The PDK used here is IHP SG13G2 with a modified .lib file: the timing, capacitance and power values were changed, while the .lef, .gds and wire RC files are unchanged. All results below are for the modified .lib, and differ from what the original PDK gives.

File: src/rtl/fft_input_loader.sv
// Loads a frame of complex samples into the FFT data RAM in bit-reversed
// order, then starts the FFT and locks input until it reports completion.
module fft_input_loader #(
    parameter int bit_width = 29,
    parameter int in_width  = 16,
    parameter int SHIFT     = 0,
    parameter int N         = 16,
    parameter int SIZE      = 4
) (
    input  logic                        clk,
    input  logic                        rst_n,
    input  logic                        in_valid,
    output logic                        in_ready,
    input  logic signed [in_width-1:0]  in_re,
    input  logic signed [in_width-1:0]  in_im,
    input  logic                        fft_done,
    output logic                        wr_en,
    output logic [SIZE:0]               wr_addr,
    output logic signed [bit_width-1:0] wr_re,
    output logic signed [bit_width-1:0] wr_im,
    output logic                        flag_start_FFT,
    output logic                        busy
);

    typedef enum logic [1:0] {LOAD, FLUSH, START, BUSY} state_t;

    localparam logic [SIZE-1:0] LAST = SIZE'(N - 1);

    state_t                      state;
    logic [SIZE-1:0]             cnt;
    logic [SIZE-1:0]             cnt_rev;
    logic                        accept;
    logic signed [bit_width-1:0] ext_re;
    logic signed [bit_width-1:0] ext_im;

    assign accept = in_valid && in_ready;

    // Sign-extend to the internal width, then scale up by SHIFT.
    assign ext_re = bit_width'(in_re) << SHIFT;
    assign ext_im = bit_width'(in_im) << SHIFT;

    // Bit-reversed RAM address of the current sample index.
    always_comb begin
        cnt_rev = '0;
        for (int i = 0; i < SIZE; i++) begin
            cnt_rev[i] = cnt[SIZE-1-i];
        end
    end

    // Frame loader FSM; every output is registered here.
    always_ff @(posedge clk or negedge rst_n) begin
        if (!rst_n) begin
            state          <= LOAD;
            cnt            <= '0;
            in_ready       <= 1'b0;
            wr_en          <= 1'b0;
            wr_addr        <= '0;
            wr_re          <= '0;
            wr_im          <= '0;
            flag_start_FFT <= 1'b0;
            busy           <= 1'b0;
        end else begin
            unique case (state)
                LOAD: begin
                    flag_start_FFT <= 1'b0;
                    busy           <= 1'b0;
                    wr_en          <= accept;
                    if (accept) begin
                        wr_addr <= {1'b0, cnt_rev};
                        wr_re   <= ext_re;
                        wr_im   <= ext_im;
                        cnt     <= cnt + 1'b1;
                    end
                    if (accept && cnt == LAST) begin
                        state    <= FLUSH;
                        in_ready <= 1'b0;
                    end else begin
                        in_ready <= 1'b1;
                    end
                end
                FLUSH: begin
                    wr_en          <= 1'b0;
                    flag_start_FFT <= 1'b1;
                    state          <= START;
                end
                START: begin
                    flag_start_FFT <= 1'b0;
                    busy           <= 1'b1;
                    state          <= BUSY;
                end
                BUSY: begin
                    if (fft_done) begin
                        state    <= LOAD;
                        cnt      <= '0;
                        in_ready <= 1'b1;
                        busy     <= 1'b0;
                    end
                end
                default: state <= LOAD;
            endcase
        end
    end

endmodule

File: config.mk
export PLATFORM = ihp-sg13g2
export DESIGN_NAME = fft_input_loader
export DESIGN_NICKNAME = d
export VERILOG_FILES = /design/src/rtl/fft_input_loader.sv
export SDC_FILE = /design/constraint.sdc
export NUM_CORES = 1
export LEC_CHECK = 0
export ABC_AREA = 1
export ABC_CLOCK_PERIOD_IN_PS = 1600
export BUFFER_PORTS_ARGS = -buffer_cell sg13g2_buf_1
export CAP_MARGIN = 0
export CORE_ASPECT_RATIO = 1.1
export CORE_MARGIN = 22
export CORE_UTILIZATION = 25
export DETAILED_ROUTE_END_ITERATION = 8
export GPL_ROUTABILITY_DRIVEN = 1
export LIB_FILES = /design/modified/sg13g2_stdcell_typ_1p20V_25C.lib
export SLEW_MARGIN = 20
export SYNTH_ARGS = -nofsm -noshare
export SYNTH_HDL_FRONTEND = slang
export SYNTH_SLANG_ARGS = --single-unit
File: constraint.sdc
create_clock -name clk -period 1.6 [get_ports clk]
set_clock_uncertainty 0.1 [all_clocks]
set_input_delay 0.48 -clock clk [delete_from_list [all_inputs] [get_ports clk]]
set_output_delay 0.48 -clock clk [all_outputs]
set_load 0.01 [all_outputs]
File: ihp-sg13g2_excerpts/config.mk
# From ihp-sg13g2/config.mk (excerpt)
# A value set with ?= is a default, which the design's own settings replace.
export DONT_USE_CELLS += \
sg13g2_lgcp_1 \
sg13g2_sighold \
sg13g2_slgcp_1 \
sg13g2_dfrbp_2
export MIN_ROUTING_LAYER    ?= Metal2
export MAX_ROUTING_LAYER    ?= Metal5
File: ihp-sg13g2_excerpts/tech.lef
# From ihp-sg13g2/lef/sg13g2_tech.lef (excerpt)
LAYER Metal2
  TYPE ROUTING ;
  DIRECTION VERTICAL ;
  PITCH 0.48 ;
  WIDTH 0.20 ;
END Metal2
LAYER Metal3
  TYPE ROUTING ;
  DIRECTION HORIZONTAL ;
  PITCH 0.42 ;
  WIDTH 0.20 ;
END Metal3
LAYER Metal4
  TYPE ROUTING ;
  DIRECTION VERTICAL ;
  PITCH 0.48 ;
  WIDTH 0.20 ;
END Metal4
LAYER Metal5
  TYPE ROUTING ;
  DIRECTION HORIZONTAL ;
  PITCH 0.42 ;
  WIDTH 0.20 ;
END Metal5
# From ihp-sg13g2/lef/sg13g2_stdcell.lef (excerpt)
SITE CoreSite
  CLASS CORE ;
  SIZE 0.48 BY 3.78 ;
END CoreSite
File: ihp-sg13g2_excerpts/setRC.tcl
# From ihp-sg13g2/setRC.tcl (excerpt)
# kohm/um and pF/um, for estimates until the routed wires are extracted.
set_layer_rc -layer Metal2 -resistance 2.53519E-03 -capacitance 1.69121E-04
set_layer_rc -layer Metal3 -resistance 1.54329E-03 -capacitance 1.82832E-04
set_layer_rc -layer Metal4 -resistance 6.31424E-04 -capacitance 1.66454E-04
set_layer_rc -layer Metal5 -resistance 6.84051E-04 -capacitance 8.57431E-05
set_wire_rc -signal -resistance 2.07259E-03 -capacitance 1.73072E-04
set_wire_rc -clock -resistance 2.48603E-03 -capacitance 1.44812E-04
File: ihp-sg13g2_excerpts/modified/cells.lib
/* modified .lib (not the original values) */
/* An excerpt, not the whole library; the values are the modified ones that the flow read. It holds,
   for a selection of cell families, the type with the most instances after synthesis of run 1. Some
   cells of the worst setup path after layout of run 1 are included. Delay tables are given for some
   arcs of that path, cut to the rows and columns near its slews and loads. Further tables are
   examples, with their first few index points only. Everything else is left out. */
/* /design/modified/sg13g2_stdcell_typ_1p20V_25C.lib (modified) */
library (sg13g2_stdcell_typ_1p20V_25C) {
  delay_model : table_lookup;
  capacitive_load_unit (1,pf);
  leakage_power_unit : "1pW";
  time_unit : "1ns";
  voltage_unit : "1V";
  nom_voltage : 1.2;
  power_lut_template (POWER_7x7ds1) {
    variable_1 : input_transition_time;
    variable_2 : total_output_net_capacitance;
  }
  lu_table_template (TIMING_DELAY_7x7ds1) {
    variable_1 : input_net_transition;
    variable_2 : total_output_net_capacitance;
  }
  power_lut_template (passive_POWER_7x1ds1) {
    variable_1 : input_transition_time;
  }
  cell (sg13g2_a21oi_1) {
    area : 9.072;
    cell_leakage_power : 77.8444;
    pin (Y) {
      direction : "output";
      function : "!((A1*A2)+B1)";
      timing () {
        related_pin : "A1";
        timing_sense : negative_unate;
        timing_type : combinational;
        cell_rise (TIMING_DELAY_7x7ds1) {
          index_1 ("0.0186, 0.0966");
          index_2 ("0.001, 0.0234, 0.039");
          values ( \
            "0.0534776, 0.203721, 0.306359", \
            "0.0828185, 0.240725, 0.343846" \
          );
        }
      }
    }
    pin (A1) {
      direction : "input";
      capacitance : 0.00274267;
    }
    pin (A2) {
      direction : "input";
      capacitance : 0.00277504;
    }
    pin (B1) {
      direction : "input";
      capacitance : 0.00261924;
    }
  }
  cell (sg13g2_buf_1) {
    area : 7.2576;
    cell_leakage_power : 70.6029;
    pin (X) {
      direction : "output";
      function : "A";
      timing () {
        related_pin : "A";
        timing_sense : positive_unate;
        timing_type : combinational;
        cell_rise (TIMING_DELAY_7x7ds1) {
          index_1 ("0.0966, 0.174");
          index_2 ("0.001, 0.0234, 0.039");
          values ( \
            "0.0921015, 0.165643, 0.214091", \
            "0.115205, 0.189565, 0.237921" \
          );
        }
      }
    }
    pin (A) {
      direction : "input";
      capacitance : 0.00174281;
    }
  }
  cell (sg13g2_dfrbpq_1) {
    area : 48.9888;
    cell_leakage_power : 265.468;
    pin (Q) {
      direction : "output";
      function : "IQ";
      timing () {
        related_pin : "CLK";
        timing_sense : non_unate;
        timing_type : rising_edge;
        cell_rise (TIMING_DELAY_7x7ds1) {
          index_1 ("0.0186, 0.0966");
          index_2 ("0.001, 0.0234");
          values ( \
            "0.257915, 0.365567", \
            "0.319907, 0.428508" \
          );
        }
      }
    }
    pin (CLK) {
      direction : "input";
      capacitance : 0.00216035;
      internal_power () {
        rise_power (passive_POWER_7x1ds1) {
          index_1 ("0.0186, 0.0966");
          values ( \
            "0.0110468, 0.0106605" \
          );
        }
      }
    }
    pin (D) {
      direction : "input";
      capacitance : 0.0011073;
    }
    pin (RESET_B) {
      direction : "input";
      capacitance : 0.00396759;
    }
    ff (IQ,IQN) {
      clear : "RESET_B'";
      clocked_on : "CLK";
      next_state : "D";
    }
  }
  cell (sg13g2_inv_1) {
    area : 5.4432;
    cell_leakage_power : 27.7214;
    pin (Y) {
      direction : "output";
      function : "!(A)";
      timing () {
        related_pin : "A";
        timing_sense : negative_unate;
        timing_type : combinational;
        cell_rise (TIMING_DELAY_7x7ds1) {
          index_1 ("0.0186, 0.0966");
          index_2 ("0.001, 0.0234");
          values ( \
            "0.0302301, 0.124798", \
            "0.0585551, 0.187247" \
          );
        }
      }
    }
    pin (A) {
      direction : "input";
      capacitance : 0.00283878;
    }
  }
  cell (sg13g2_nand2_1) {
    area : 7.2576;
    cell_leakage_power : 47.9349;
    pin (Y) {
      direction : "output";
      function : "!(A*B)";
      timing () {
        related_pin : "A";
        timing_sense : negative_unate;
        timing_type : combinational;
        cell_rise (TIMING_DELAY_7x7ds1) {
          index_1 ("0.0186, 0.0966");
          index_2 ("0.001, 0.0234, 0.039");
          values ( \
            "0.0281703, 0.107707, 0.161319", \
            "0.0541949, 0.160596, 0.216121" \
          );
        }
      }
      internal_power () {
        related_pin : "B";
        rise_power (POWER_7x7ds1) {
          index_1 ("0.0186, 0.0966");
          index_2 ("0.001, 0.0234, 0.039");
          values ( \
            "0.00235932, 0.00253777, 0.00250792", \
            "0.00217481, 0.00237313, 0.00237941" \
          );
        }
      }
    }
    pin (A) {
      direction : "input";
      capacitance : 0.00265506;
    }
    pin (B) {
      direction : "input";
      capacitance : 0.00273987;
    }
  }
  cell (sg13g2_nor2_1) {
    area : 7.2576;
    cell_leakage_power : 61.3634;
    pin (Y) {
      direction : "output";
      function : "!(A+B)";
      timing () {
        related_pin : "A";
        timing_sense : negative_unate;
        timing_type : combinational;
        cell_rise (TIMING_DELAY_7x7ds1) {
          index_1 ("0.0186, 0.0966, 0.174");
          index_2 ("0.001, 0.0234");
          values ( \
            "0.0494985, 0.204042", \
            "0.0774205, 0.240767", \
            "0.0925922, 0.272811" \
          );
        }
      }
    }
    pin (A) {
      direction : "input";
      capacitance : 0.00203726;
    }
    pin (B) {
      direction : "input";
      capacitance : 0.00195577;
    }
  }
  cell (sg13g2_o21ai_1) {
    area : 9.072;
    cell_leakage_power : 83.5824;
    pin (Y) {
      direction : "output";
      function : "!((A1+A2)*B1)";
      timing () {
        related_pin : "A1";
        timing_sense : negative_unate;
        timing_type : combinational;
        cell_rise (TIMING_DELAY_7x7ds1) {
          index_1 ("0.0186, 0.0966");
          index_2 ("0.001, 0.0234");
          values ( \
            "0.0782046, 0.261644", \
            "0.111558, 0.299557" \
          );
        }
      }
      internal_power () {
        related_pin : "B1";
        rise_power (POWER_7x7ds1) {
          index_1 ("0.0186, 0.0966, 0.174");
          index_2 ("0.001, 0.0234, 0.039");
          values ( \
            "0.00293444, 0.0038243, 0.00381109", \
            "0.00266869, 0.00341533, 0.00348286", \
            "0.00292561, 0.00316469, 0.00340095" \
          );
        }
      }
    }
    pin (A1) {
      direction : "input";
      capacitance : 0.00300068;
    }
    pin (A2) {
      direction : "input";
      capacitance : 0.00297313;
    }
    pin (B1) {
      direction : "input";
      capacitance : 0.00285657;
    }
  }
  cell (sg13g2_tielo) {
    area : 7.2576;
    cell_leakage_power : 37.0227;
    pin (L_LO) {
      direction : "output";
      function : "0";
    }
  }
}
(results with the modified .lib)
Cells and area after synthesis of run 1, for the excerpt's cell types.
Instances and area: dfrbpq_1 (number 46, area of all instances 2253.5 µm²); nand2_1 (number 43, area of all instances 312.1 µm²); inv_1 (number 42, area of all instances 228.6 µm²); o21ai_1 (number 36, area of all instances 326.6 µm²); buf_1 (number 27, area of all instances 196.0 µm²); nor2_1 (number 10, area of all instances 72.6 µm²); a21oi_1 (number 8, area of all instances 72.6 µm²); tielo (number 1, area of all instances 7.3 µm²); other types (9) (number 18, area of all instances 259.5 µm²); all cells (number 231, area of all instances 3728.6 µm²).

Cell delays on the worst setup path of the routed design of run 1. With extracted wires. A load is pins plus wire; the timer also models wire resistance, so a delay can differ from the table's value at that load.

Kind: register to output. Launch clock arrival: 0.2495 ns.

Arcs: dfrbpq_1 (pins CLK -> Q, edges rise -> rise, wire delay to the input 0.0000 ns, input slew 0.0451 ns, load capacitance 0.0178 pF, cell delay 0.3597 ns, arrival at the output 0.6091 ns); buf_1 (pins A -> X, edges rise -> rise, wire delay to the input 0.0001 ns, input slew 0.1318 ns, load capacitance 0.0203 pF, cell delay 0.1662 ns, arrival at the output 0.7755 ns); buf_1 (pins A -> X, edges rise -> rise, wire delay to the input 0.0002 ns, input slew 0.1012 ns, load capacitance 0.0141 pF, cell delay 0.1365 ns, arrival at the output 0.9122 ns).

Arrival: 0.9123 ns. Required time: 1.0200 ns. Setup slack: 0.1077 ns.

(results with the modified .lib)
==> out/results.tsv, run 1 <==
stage	metric	value	unit
route	DRC violations left	0	
job	Max Cap Viol	0	
global_route	vias in the first global route	1692	
global_route	GRT Overall Usage	4.149	%
power_and_ir_drop	Static Leak	405.9	nW
clocking	Worst-path clk slew	0.05	ns
layout	Ant. Diodes	0	
power_and_ir_drop	internal power	0.003386	W
clocking	Root Buffer	buf_4	
floorplan	row count	33	
power_and_ir_drop	Clock power frac	13.0	%
worst_setup_path	crit-path cells	buf_1 -> buf_1	
route	via count	1620	
sta	Fin. Hold Viols	0	
worst_setup_path	Crit-path slowest cell	dfrbpq_1	
sta	Setup TNS	0	ns
global_route	initial antenna violation count	0	
synth	top cells by area, synth	dfrbpq_1 60%, o21ai_1 8.8%, nand2_1 8.4%	
sta	Max Freq	670.1	MHz
layout	Layout fillers	987	
worst_setup_path	R2R setup slack	0.24	ns
sta	Final Cycle Share	93.27	%
synth	syn_nets	267	
layout	most common cell after layout, fill and taps aside	buf_1	
route	Routed Antenna Nets	0	
layout	most frequent cells in the layout	124 x buf_1, 45 x dfrbpq_1, 43 x nand2_1, 42 x inv_1, 36 x o21ai_1	
status	outcome	finished clean	
worst_setup_path	R2R depth	7	
power_and_ir_drop	Peak VDD IR	6.787	mV
worst_setup_path	startpoint types	register	
worst_setup_path	CP delay by family, top	flip-flops	
sta	min Tclk post-route	1.492	ns
power_and_ir_drop	Logic pwr share	32.0	%
synth	Netlist cell types	17	
floorplan	Core Area	14490	sq um
worst_setup_path	Buf/Inv on CP	2	
synth	sequential-to-total area share from yosys stat	60.44	%
synth	Ys Warns	1	
clocking	Clock Path Buffers	2	
route	Metal3 wire length	3266	microns
worst_setup_path	Crit Path Class	register to output pin	
route	wl on Metal2	4878	microns
worst_setup_path	crit path from	wr_re[15]$_DFFE_PN0P_	
power_and_ir_drop	Tot Pwr	0.004448	W
synth	Mapped Avg Cell Area	16.14	sq um
hold_path	Min-Delay Path Class	input port to register	
layout	layout net count	375	
placement	PortBufs	101	
worst_setup_path	Data required, critical path	1.02	ns
layout	footprint of the multi-input gates	876.4	sq um
synth	Post-Syn Area	3729	sq um
clocking	clk sinks	46	
clocking	Worst-Skew Late Latency	0.25	ns
power_and_ir_drop	PD cells	989.3	nW/um^2
synth	share of the synthesized area in the top cell type	60.44	%
global_route	largest net degree at the start of global routing	9	
worst_setup_path	worst setup path end	wr_re[22]	
floorplan	Tapcells	0	
synth	Yosys reg bits	46	
synth	cell count after synthesis	231	
floorplan	die area	27610	sq um
global_route	first-pass GRT wire length	11950	microns
route	Pre-antenna DRT Iters	4	
power_and_ir_drop	switching part of the total	23.86	%
sta	final hold slack	0.3255	ns
sta	relative slew slack	92.45	%
route	DR iter-0 viols	51	
clocking	TritonCTS clock tree	built	
sta	Least-Margin Pin Slew	0.1892	ns
sta	final setup vio count	0	
placement	Routability Congestion	0.5320	
layout	sequential cell area	2255	sq um
worst_setup_path	Critical Path Sink Type	output pin	
worst_setup_path	arrival time at the worst endpoint	0.91	ns
layout	share of cells above drive strength 1	6.785	%
floorplan	die height	172.1	microns
floorplan	num ports	103	
route	Metal4 WL	3	microns
worst_setup_path	worst r2r dst	wr_re[8]$_DFFE_PN0P_	
sta	Slew Viols, Final	0	
global_route	grt total ovfl	0	
sta	RSZ-0062 raised after global routing	no	
route	via/cell ratio	4.779	
hold_path	Hold Crit Depth	3	
worst_setup_path	Worst path depth	2	
clocking	postcts setup bufs	0	
layout	Layout area overhead	20.58	%
route	wire per inst	24.03	microns
worst_setup_path	slowest stage delay, CP	0.36	ns
floorplan	Initial Util	25.73	%
sta	max-fanout violation count	0	
clocking	total CTS buffers	9	
floorplan	die width	160.4	microns
worst_setup_path	worst r2r src	state[0]$_DFFE_PN0P_	
placement	Final HPWL DP	6851	microns
clocking	H-tree depth	3	
synth	cell taking the most area after synthesis	dfrbpq_1	
worst_setup_path	worst-path fanout max	8	
power_and_ir_drop	Psw	0.001061	W
power_and_ir_drop	register share of total power	55.0	%
worst_setup_path	Most common cell on crit path	buf_1	
route	final WL	8147	microns
-- cell families after synthesis --
family / synth area share (%)
AND/OR/NAND/NOR: 12.46
AO/OA/AOI/OAI: 11.05
buffers and inverters: 15.86
flip-flops: 60.44
other: 0.1946
-- synthesized netlist by cell type (all sizes together) --
master / number
a21o: 1
a21oi: 8
buf: 35
dfrbpq: 46
inv: 43
nand2: 43
nand3: 2
nand3b: 1
nor2: 12
nor2b: 1
nor3: 2
o21ai: 36
tielo: 1
-- layer usage --
metal / global-route usage [%] / share of wire [%]
Metal3: 6.088 / 40
Metal4: 0 / 0.037
Metal5: 0 / 0
Metal2: 11.20 / 60
-- cell type report --
class	count	area share, %
flip-flops and latches	46	50.16
repair buffers	132	21.63
multi-input cells	106	19.49
inverters	43	5.246
clock buffers	11	3.309
tie cells	1	0.1614
-- sequential cells by signal, indices dropped and copies added, names as in the netlist --
name,flops
wr_im,16
wr_re,16
cnt,4
wr_addr,4
state,2
busy,1
flag_start_FFT,1
in_ready,1
wr_en,1
-- worst min-delay path by stage --
stage,to,from,slack (ns)
after floorplan,cnt[3]$_DFFE_PN0P_,cnt[3]$_DFFE_PN0P_,0.32
after global placement,flag_start_FFT$_DFFE_PN0P_,flag_start_FFT$_DFFE_PN0P_,0.34
after global routing,wr_re[2]$_DFFE_PN0P_,in_re[2],0.31
final,wr_re[2]$_DFFE_PN0P_,in_re[2],0.33
after CTS,wr_im[8]$_DFFE_PN0P_,in_im[8],0.32
after detailed placement,wr_addr[1]$_DFFE_PN0P_,wr_addr[1]$_DFFE_PN0P_,0.34
-- power groups by stage --
stage | Combinational [W] | Clock (W) | Sequential, W
finish | 0.00142 | 0.000577 | 0.00245
global route | 0.00159 | 0.000640 | 0.00250
CTS | 0.00147 | 0.000600 | 0.00245
detailed placement | 0.00146 | 0 | 0.00247
global placement | 0.00145 | 0 | 0.00246
floorplan | 0.000791 | 0 | 0.00258
-- metrics by stage --
step	util (%)	area, sq um	setup slack [ns]	cells
after floorplan	-	3729	0.3605	231
after global placement	29.99	4345	0.1150	328
after detailed placement	29.99	4345	0.08969	328
after CTS	31.02	4494	0.07213	339
after global routing	31.03	4496	0.01453	339
final	31.03	4496	0.1077	339
-- what timing repair did --
item | CTS | global route
gates resized for setup | 0 | 1
endpoints found under the hold margin | 0 | 0
setup endpoints to repair | 0 | 7
hold buffers | 0 | 0
-- tightest hold or removal path, cell delays in order --
cell and delay (ns):
buf_1 0.06, nand2_1 0.04, o21ai_1 0.04
Note: power is estimated with default switching activity, not from simulation.
==> run 2, diff against run 1 <==
--- a/config.mk
+++ b/config.mk
@@ -5,7 +5,6 @@
 export SDC_FILE = /design/constraint.sdc
 export NUM_CORES = 1
 export LEC_CHECK = 0
-export ABC_AREA = 1
 export ABC_CLOCK_PERIOD_IN_PS = 1600
 export BUFFER_PORTS_ARGS = -buffer_cell sg13g2_buf_1
 export CAP_MARGIN = 0
(results with the modified .lib)
==> run 2 against run 1 <==
  * Flip-flop and latch count unchanged
  * Via count is 18% lower
  * Sequential share of layout area grew 1.4 points
  * Global-route usage fell by 0.13 points
  * First-iteration DRC count shrank 24%
  * Total power up 0.63%
  * Non-clock buffer count is 3 lower
  * Design area down 2.6%
  * Highest routed layer unchanged
==> out/results.tsv, run 2 <==
stage	metric	value	unit
synth	synth cell count leaders	46 x dfrbpq_1, 31 x mux2_1, 27 x buf_1, 8 x mux2_2, 7 x and2_1	
layout	share of cells above drive strength 1	11.97	%
route	top routing layer in use	Metal4	
route	wire per inst	30.00	microns
placement	Routability Congestion	0.5799	
hold_path	Min-Delay Path Class	register to register	
worst_setup_path	worst r2r src	in_ready$_DFFE_PN0P_	
floorplan	row count	33	
floorplan	Initial Util	25.41	%
layout	post-layout util	30.61	%
worst_setup_path	R2R setup slack	0.09	ns
worst_setup_path	Data required, critical path	1.54	ns
synth	Yosys reg bits	46	
layout	layout net count	295	
worst_setup_path	worst-path fanout max	5	
power_and_ir_drop	switching part of the total	21.33	%
sta	min Tclk post-route	1.510	ns
synth	Mapped Avg Cell Area	24.08	sq um
layout	Ant. Diodes	0	
synth	cell count after synthesis	151	
global_route	initial antenna violation count	0	
route	Metal4 WL	2	microns
floorplan	die area	27100	sq um
hold_path	hold endpoint	wr_en$_DFFE_PN0P_	
clocking	Post-CTS Resized	0	
layout	sequential cell area	2257	sq um
worst_setup_path	worst r2r dst	wr_im[0]$_DFFE_PN0P_	
clocking	clk sinks	46	
power_and_ir_drop	Psw	0.0009546	W
power_and_ir_drop	Logic pwr share	33.6	%
layout	Layout area overhead	20.46	%
worst_setup_path	Most common cell on crit path	and2_2	
sta	Setup TNS	0	ns
route	via/cell ratio	5.154	
layout	footprint of the multi-input gates	990.7	sq um
hold_path	HP Start	wr_en$_DFFE_PN0P_	
clocking	postcts setup bufs	0	
clocking	total CTS buffers	9	
route	DRC violations left	0	
status	outcome	finished clean	
floorplan	die width	159.0	microns
floorplan	Tapcells	0	
power_and_ir_drop	Clock power frac	12.9	%
floorplan	Core Area	14310	sq um
route	via count	1335	
synth	syn_nets	187	
global_route	GRT Overall Usage	4.022	%
layout	top flop regs	wr_im x16, wr_re x16	
placement	PortBufs	101	
sta	relative slew slack	91.14	%
power_and_ir_drop	PD cells	1022	nW/um^2
clocking	Worst-path clk slew	0.05	ns
synth	share of the synthesized area in the top cell type	61.98	%
sta	max-fanout violation count	0	
synth	count leader, synth	dfrbpq_1	
route	Pre-antenna DRT Iters	3	
global_route	first-pass GRT wire length	11550	microns
worst_setup_path	Crit Path Class	register to register	
synth	Netlist cell types	20	
power_and_ir_drop	Static Leak	407.1	nW
route	Metal3 wire length	3761	microns
power_and_ir_drop	Tot Pwr	0.004476	W
synth	Main synth FF type	dfrbpq_1	
sta	final setup vio count	0	
clocking	H-tree depth	3	
sta	Final Cycle Share	94.35	%
global_route	largest net degree at the start of global routing	9	
power_and_ir_drop	Peak VDD IR	6.939	mV
placement	Final HPWL DP	6577	microns
synth	top cells by area, synth	dfrbpq_1 62%, mux2_1 15%, buf_1 5.4%	
sta	Slew Viols, Final	0	
clocking	Root Buffer	buf_4	
layout	Layout fillers	950	
clocking	Clock Path Buffers	2	
clocking	Hold-fix buffers, CTS	0	
sta	Fin. Hold Viols	0	
power_and_ir_drop	register share of total power	53.5	%
worst_setup_path	Critical Path Sink Type	register	
worst_setup_path	crit-path cells	and2_2 -> and2_2 -> buf_2 -> buf_1 -> mux2_1	
sta	final worst slack	0.09045	ns
layout	most common cell after layout, fill and taps aside	buf_1	
worst_setup_path	R2R depth	5	
layout	most frequent cells in the layout	122 x buf_1, 44 x dfrbpq_1, 31 x mux2_1, 9 x buf_4, 9 x buf_2	
synth	Post-Syn Area	3636	sq um
route	wl on Metal2	4006	microns
clocking	Worst-Skew Late Latency	0.25	ns
job	Max Cap Viol	0	
sta	Max Freq	662.5	MHz
worst_setup_path	Crit-path slowest cell	dfrbpq_1	
hold_path	Hold Crit Depth	1	
synth	cell taking the most area after synthesis	dfrbpq_1	
synth	sequential-to-total area share from yosys stat	61.98	%
route	DR iter-0 viols	39	
route	final WL	7770	microns
clocking	TritonCTS clock tree	built	
power_and_ir_drop	internal power	0.003521	W
sta	RSZ-0062 raised after global routing	no	
worst_setup_path	startpoint types	register	
route	Routed Antenna Nets	0	
floorplan	num ports	103	
placement	DP Worst Slack	-0.1673	ns
sta	Least-Margin Pin Slew	0.2223	ns
global_route	vias in the first global route	1522	
sta	final hold slack	0.3841	ns
synth	Ys Warns	1	
floorplan	die height	170.5	microns
worst_setup_path	arrival time at the worst endpoint	1.45	ns
global_route	grt total ovfl	0	
worst_setup_path	slowest stage delay, CP	0.31	ns
-- run 2: changes by cell type after synthesis, sizes merged, moves of 3 or more --
cell | before | now
and2 | 0 | 9
buf | 35 | 32
nand2 | 43 | 2
o21ai | 36 | 4
mux2 | 0 | 39
nor2 | 12 | 1
inv | 43 | 5
a21oi | 8 | 0
-- run 2: cell type report --
type	instances	area share, %
tie cells	1	0.1657
repair buffers	129	21.67
clock buffers	11	3.397
inverters	5	0.6214
flip-flops and latches	46	51.53
multi-input cells	67	22.62
-- run 2: layer usage --
layer	vias up	global-route usage, %
Metal1	736	-
Metal2	597	9.401
Metal3	2	6.978
Metal4	0	0
Metal5	-	0
-- run 2: power groups by stage --
stage                     sequential (W)  combinational, W  clock, W
after floorplan                  0.00251          0.000935         0
after global placement           0.00241           0.00152         0
after detailed placement         0.00242           0.00154         0
after CTS                        0.00240           0.00155  0.000611
after global routing             0.00244           0.00163  0.000642
final                            0.00239           0.00150  0.000577
-- run 2: logic make-up (layout without fill, tap and decap cells) --
kind of cell | after synthesis | count (layout) | synth area share (%)
flops | 46 | 46 | 61.98
mux | 39 | 39 | 19.86
buf+inv | 37 | 145 | 10.58
simple gates | 22 | 22 | 5.739
compound gates | 6 | 6 | 1.646
other cells | 1 | 1 | 0.1996
-- run 2: how the worst max path moves through the flow --
stage / from / endpoint / slack [ns]
floorplan: in_valid / wr_im[10]$_DFFE_PN0P_ / 0.02
CTS: wr_re[15]$_DFFE_PN0P_ / wr_re[23] / 0.03
detailed placement: in_valid / wr_im[0]$_DFFE_PN0P_ / -0.17
global route: in_ready$_DFFE_PN0P_ / wr_im[8]$_DFFE_PN0P_ / 0.003
finish: in_ready$_DFFE_PN0P_ / wr_im[0]$_DFFE_PN0P_ / 0.09
global placement: in_valid / wr_im[15]$_DFFE_PN0P_ / -0.12
-- run 2: worst max-delay path, delay by kind of cell, from the launching register on --
kind / cells / cell delay, ns
buffers and inverters: 2 / 0.25
muxes: 1 / 0.28
DFF: 1 / 0.31
and+or+nand+nor: 2 / 0.38
-- run 2: through the flow --
| step | instance area, sq um | instances |
|---|---|---|
| final | 4380 | 259 |
| after global routing | 4380 | 259 |
| after CTS | 4376 | 259 |
| after detailed placement | 4228 | 248 |
| after global placement | 4228 | 248 |
| after floorplan | 3636 | 151 |
==> run 3, diff against run 2 <==
--- a/config.mk
+++ b/config.mk
@@ -6,14 +6,15 @@
 export NUM_CORES = 1
 export LEC_CHECK = 0
 export ABC_CLOCK_PERIOD_IN_PS = 1600
-export BUFFER_PORTS_ARGS = -buffer_cell sg13g2_buf_1
+export BUFFER_PORTS_ARGS = -buffer_cell sg13g2_buf_2
 export CAP_MARGIN = 0
 export CORE_ASPECT_RATIO = 1.1
 export CORE_MARGIN = 22
-export CORE_UTILIZATION = 25
+export CORE_UTILIZATION = 47
 export DETAILED_ROUTE_END_ITERATION = 8
 export GPL_ROUTABILITY_DRIVEN = 1
 export LIB_FILES = /design/modified/sg13g2_stdcell_typ_1p20V_25C.lib
+export PLACE_DENSITY = 0.81
 export SLEW_MARGIN = 20
 export SYNTH_ARGS = -nofsm -noshare
 export SYNTH_HDL_FRONTEND = slang
(results with the modified .lib)
==> run 3 against run 2 <==
  * Core utilization up 30 points
  * Worst hold slack worse by 0.0062 ns
  * Die area down 36%
  * Sequential power about the same
  * Clock power down 2%
  * First-iteration DRC count up 110%
  * Global-route usage up 2.0 points
  * Via count up 1.6%
  * Critical path type unchanged
  * Combinational power up 19%
  * Critical path depth unchanged
  * Register-to-register slack about the same
  * Sequential share of layout area down 2.1 points
==> out/results.tsv, run 3 (synthesized netlist as in run 2, its figures left out) <==
stage	metric	value	unit
status	outcome	finished clean	
worst_setup_path	Critical Path Sink Type	register	
route	final WL	7785	microns
sta	final setup vio count	0	
clocking	Clock Path Buffers	2	
global_route	vias in the first global route	1495	
layout	most frequent cells in the layout	110 x buf_2, 44 x dfrbpq_1, 31 x mux2_1, 17 x buf_1, 11 x buf_4	
power_and_ir_drop	switching part of the total	20.75	%
sta	Slew Viols, Final	0	
worst_setup_path	CP delay by family, top	simple AND/OR/NAND/NOR gates	
layout	most common cell after layout, fill and taps aside	buf_2	
worst_setup_path	arrival time at the worst endpoint	1.44	ns
placement	placed cells	242	
placement	Final HPWL DP	6515	microns
floorplan	die height	136.3	microns
sta	final hold slack	0.3778	ns
power_and_ir_drop	Clock power frac	11.8	%
power_and_ir_drop	Psw	0.0009899	W
worst_setup_path	slowest stage delay, CP	0.30	ns
worst_setup_path	Crit-path slowest cell	dfrbpq_1	
floorplan	die area	17420	sq um
clocking	clk sinks	46	
clocking	Worst-path clk slew	0.04	ns
sta	Least-Margin Pin Slew	0.2228	ns
layout	Layout area overhead	25.50	%
power_and_ir_drop	internal power	0.003781	W
power_and_ir_drop	Peak VDD IR	6.492	mV
hold_path	Min-Delay Path Class	register to register	
global_route	grt total ovfl	0	
global_route	first-pass GRT wire length	10940	microns
floorplan	row count	24	
global_route	GRT Overall Usage	6.030	%
clocking	Root Buffer	buf_4	
placement	PortBufs	101	
route	Routed Antenna Nets	0	
sta	relative slew slack	91.11	%
floorplan	die width	127.9	microns
route	DRC violations left	0	
job	Max Cap Viol	0	
worst_setup_path	startpoint types	register	
layout	share of cells above drive strength 1	52.14	%
power_and_ir_drop	Tot Pwr	0.004771	W
worst_setup_path	worst-path fanout max	8	
clocking	H-tree depth	3	
global_route	largest net degree at the start of global routing	9	
route	Pre-antenna DRT Iters	4	
clocking	total CTS buffers	9	
floorplan	num ports	103	
global_route	initial antenna violation count	0	
sta	RSZ-0062 raised after global routing	no	
sta	min Tclk post-route	1.501	ns
worst_setup_path	Crit Path Class	register to register	
layout	layout net count	293	
layout	final instance area	4563	sq um
sta	max-fanout violation count	0	
power_and_ir_drop	PD cells	1045	nW/um^2
layout	Layout fillers	374	
floorplan	Initial Util	47.99	%
route	DR iter-0 viols	83	
floorplan	Tapcells	0	
clocking	TritonCTS clock tree	built	
worst_setup_path	Data required, critical path	1.54	ns
route	wire per inst	30.29	microns
clocking	Worst-Skew Late Latency	0.23	ns
layout	Ant. Diodes	0	
sta	Final Cycle Share	93.80	%
power_and_ir_drop	Logic pwr share	37.5	%
route	via/cell ratio	5.276	
worst_setup_path	Buf/Inv on CP	2	
clocking	Hold-fix buffers, CTS	0	
placement	Routability Congestion	0.6022	
placement	Placed Area	4367	sq um
layout	fin cells	257	
sta	Max Freq	666.3	MHz
power_and_ir_drop	register share of total power	50.7	%
sta	Setup TNS	0	ns
layout	top flop regs	wr_im x16, wr_re x16	
power_and_ir_drop	Static Leak	141.1	nW
floorplan	Core Area	7577	sq um
worst_setup_path	crit-path cells	and2_2 -> and2_2 -> buf_2 -> buf_2 -> mux2_1	
sta	Fin. Hold Viols	0	
route	via count	1356	
[run 3: changes by cell type in the layout (fill, tap and decap cells not counted)]
cell / change
buf_4: +2
buf_2: +101
buf_1: -105
[run 3: what timing repair did]
item	in CTS	in global routing
endpoints found under the setup margin	7	30
gates resized for setup	1	4
setup buffers	0	4
hold endpoints to repair	0	0
pin swaps	0	0
[run 3: metal layers]
metal	up-vias	GRT usage (%)	routed length (microns)
Metal5	-	0	0
Metal4	0	0	50
Metal3	10	9.508	3464
Metal1	732	-	-
Metal2	614	15.38	4270
[run 3: cell type report]
cell class	count	area [sq um]	share of cell area (%)
Sequential cell	46	2257	49.46
Timing Repair Buffer	127	1132	24.81
Multi-Input combinational cell	67	990.7	21.71
Clock buffer	11	148.8	3.260
Inverter	5	27.22	0.5964
Tie cell	1	7.258	0.1590
[run 3: final timing paths]
check	from	endpoint	slack [ns]	cells after the start
setup / recovery	in_ready$_DFFE_PN0P_	wr_re[0]$_DFFE_PN0P_	0.1	5
hold / removal	wr_addr[3]$_DFFE_PN0P_	wr_addr[3]$_DFFE_PN0P_	0.38	2
setup reg to reg	in_ready$_DFFE_PN0P_	wr_re[0]$_DFFE_PN0P_	0.1	5
hold reg to reg	wr_addr[3]$_DFFE_PN0P_	wr_addr[3]$_DFFE_PN0P_	0.38	2
max in group asynchronous	rst_n	wr_re[8]$_DFFE_PN0P_	0.50	3
min in group asynchronous	rst_n	wr_im[3]$_DFFE_PN0P_	0.45	1
[run 3: power by group through the flow]
stage	logic (W)	clock network (W)	registers, W
2_1_floorplan	0.000935	0	0.00251
3_3_place_gp	0.00175	0	0.00242
3_5_place_dp	0.00179	0	0.00244
6_report	0.00179	0.000563	0.00242
5_1_grt	0.00190	0.000619	0.00246
4_1_cts	0.00180	0.000578	0.00242
[run 3: metrics by stage]
step / util [%] / setup WS [ns]
final: 60.23 / 0.09914
after global routing: 60.23 / 0.01885
after CTS: 59.63 / 0.002955
after detailed placement: 57.64 / -0.3190
after global placement: 57.54 / -0.1467
after floorplan: - / 0.01591
[run 3: worst min-delay path, cell delays in order, from the launching register on]
cell,delay (ns)
dfrbpq_1,0.30
inv_1,0.06
o21ai_1,0.07
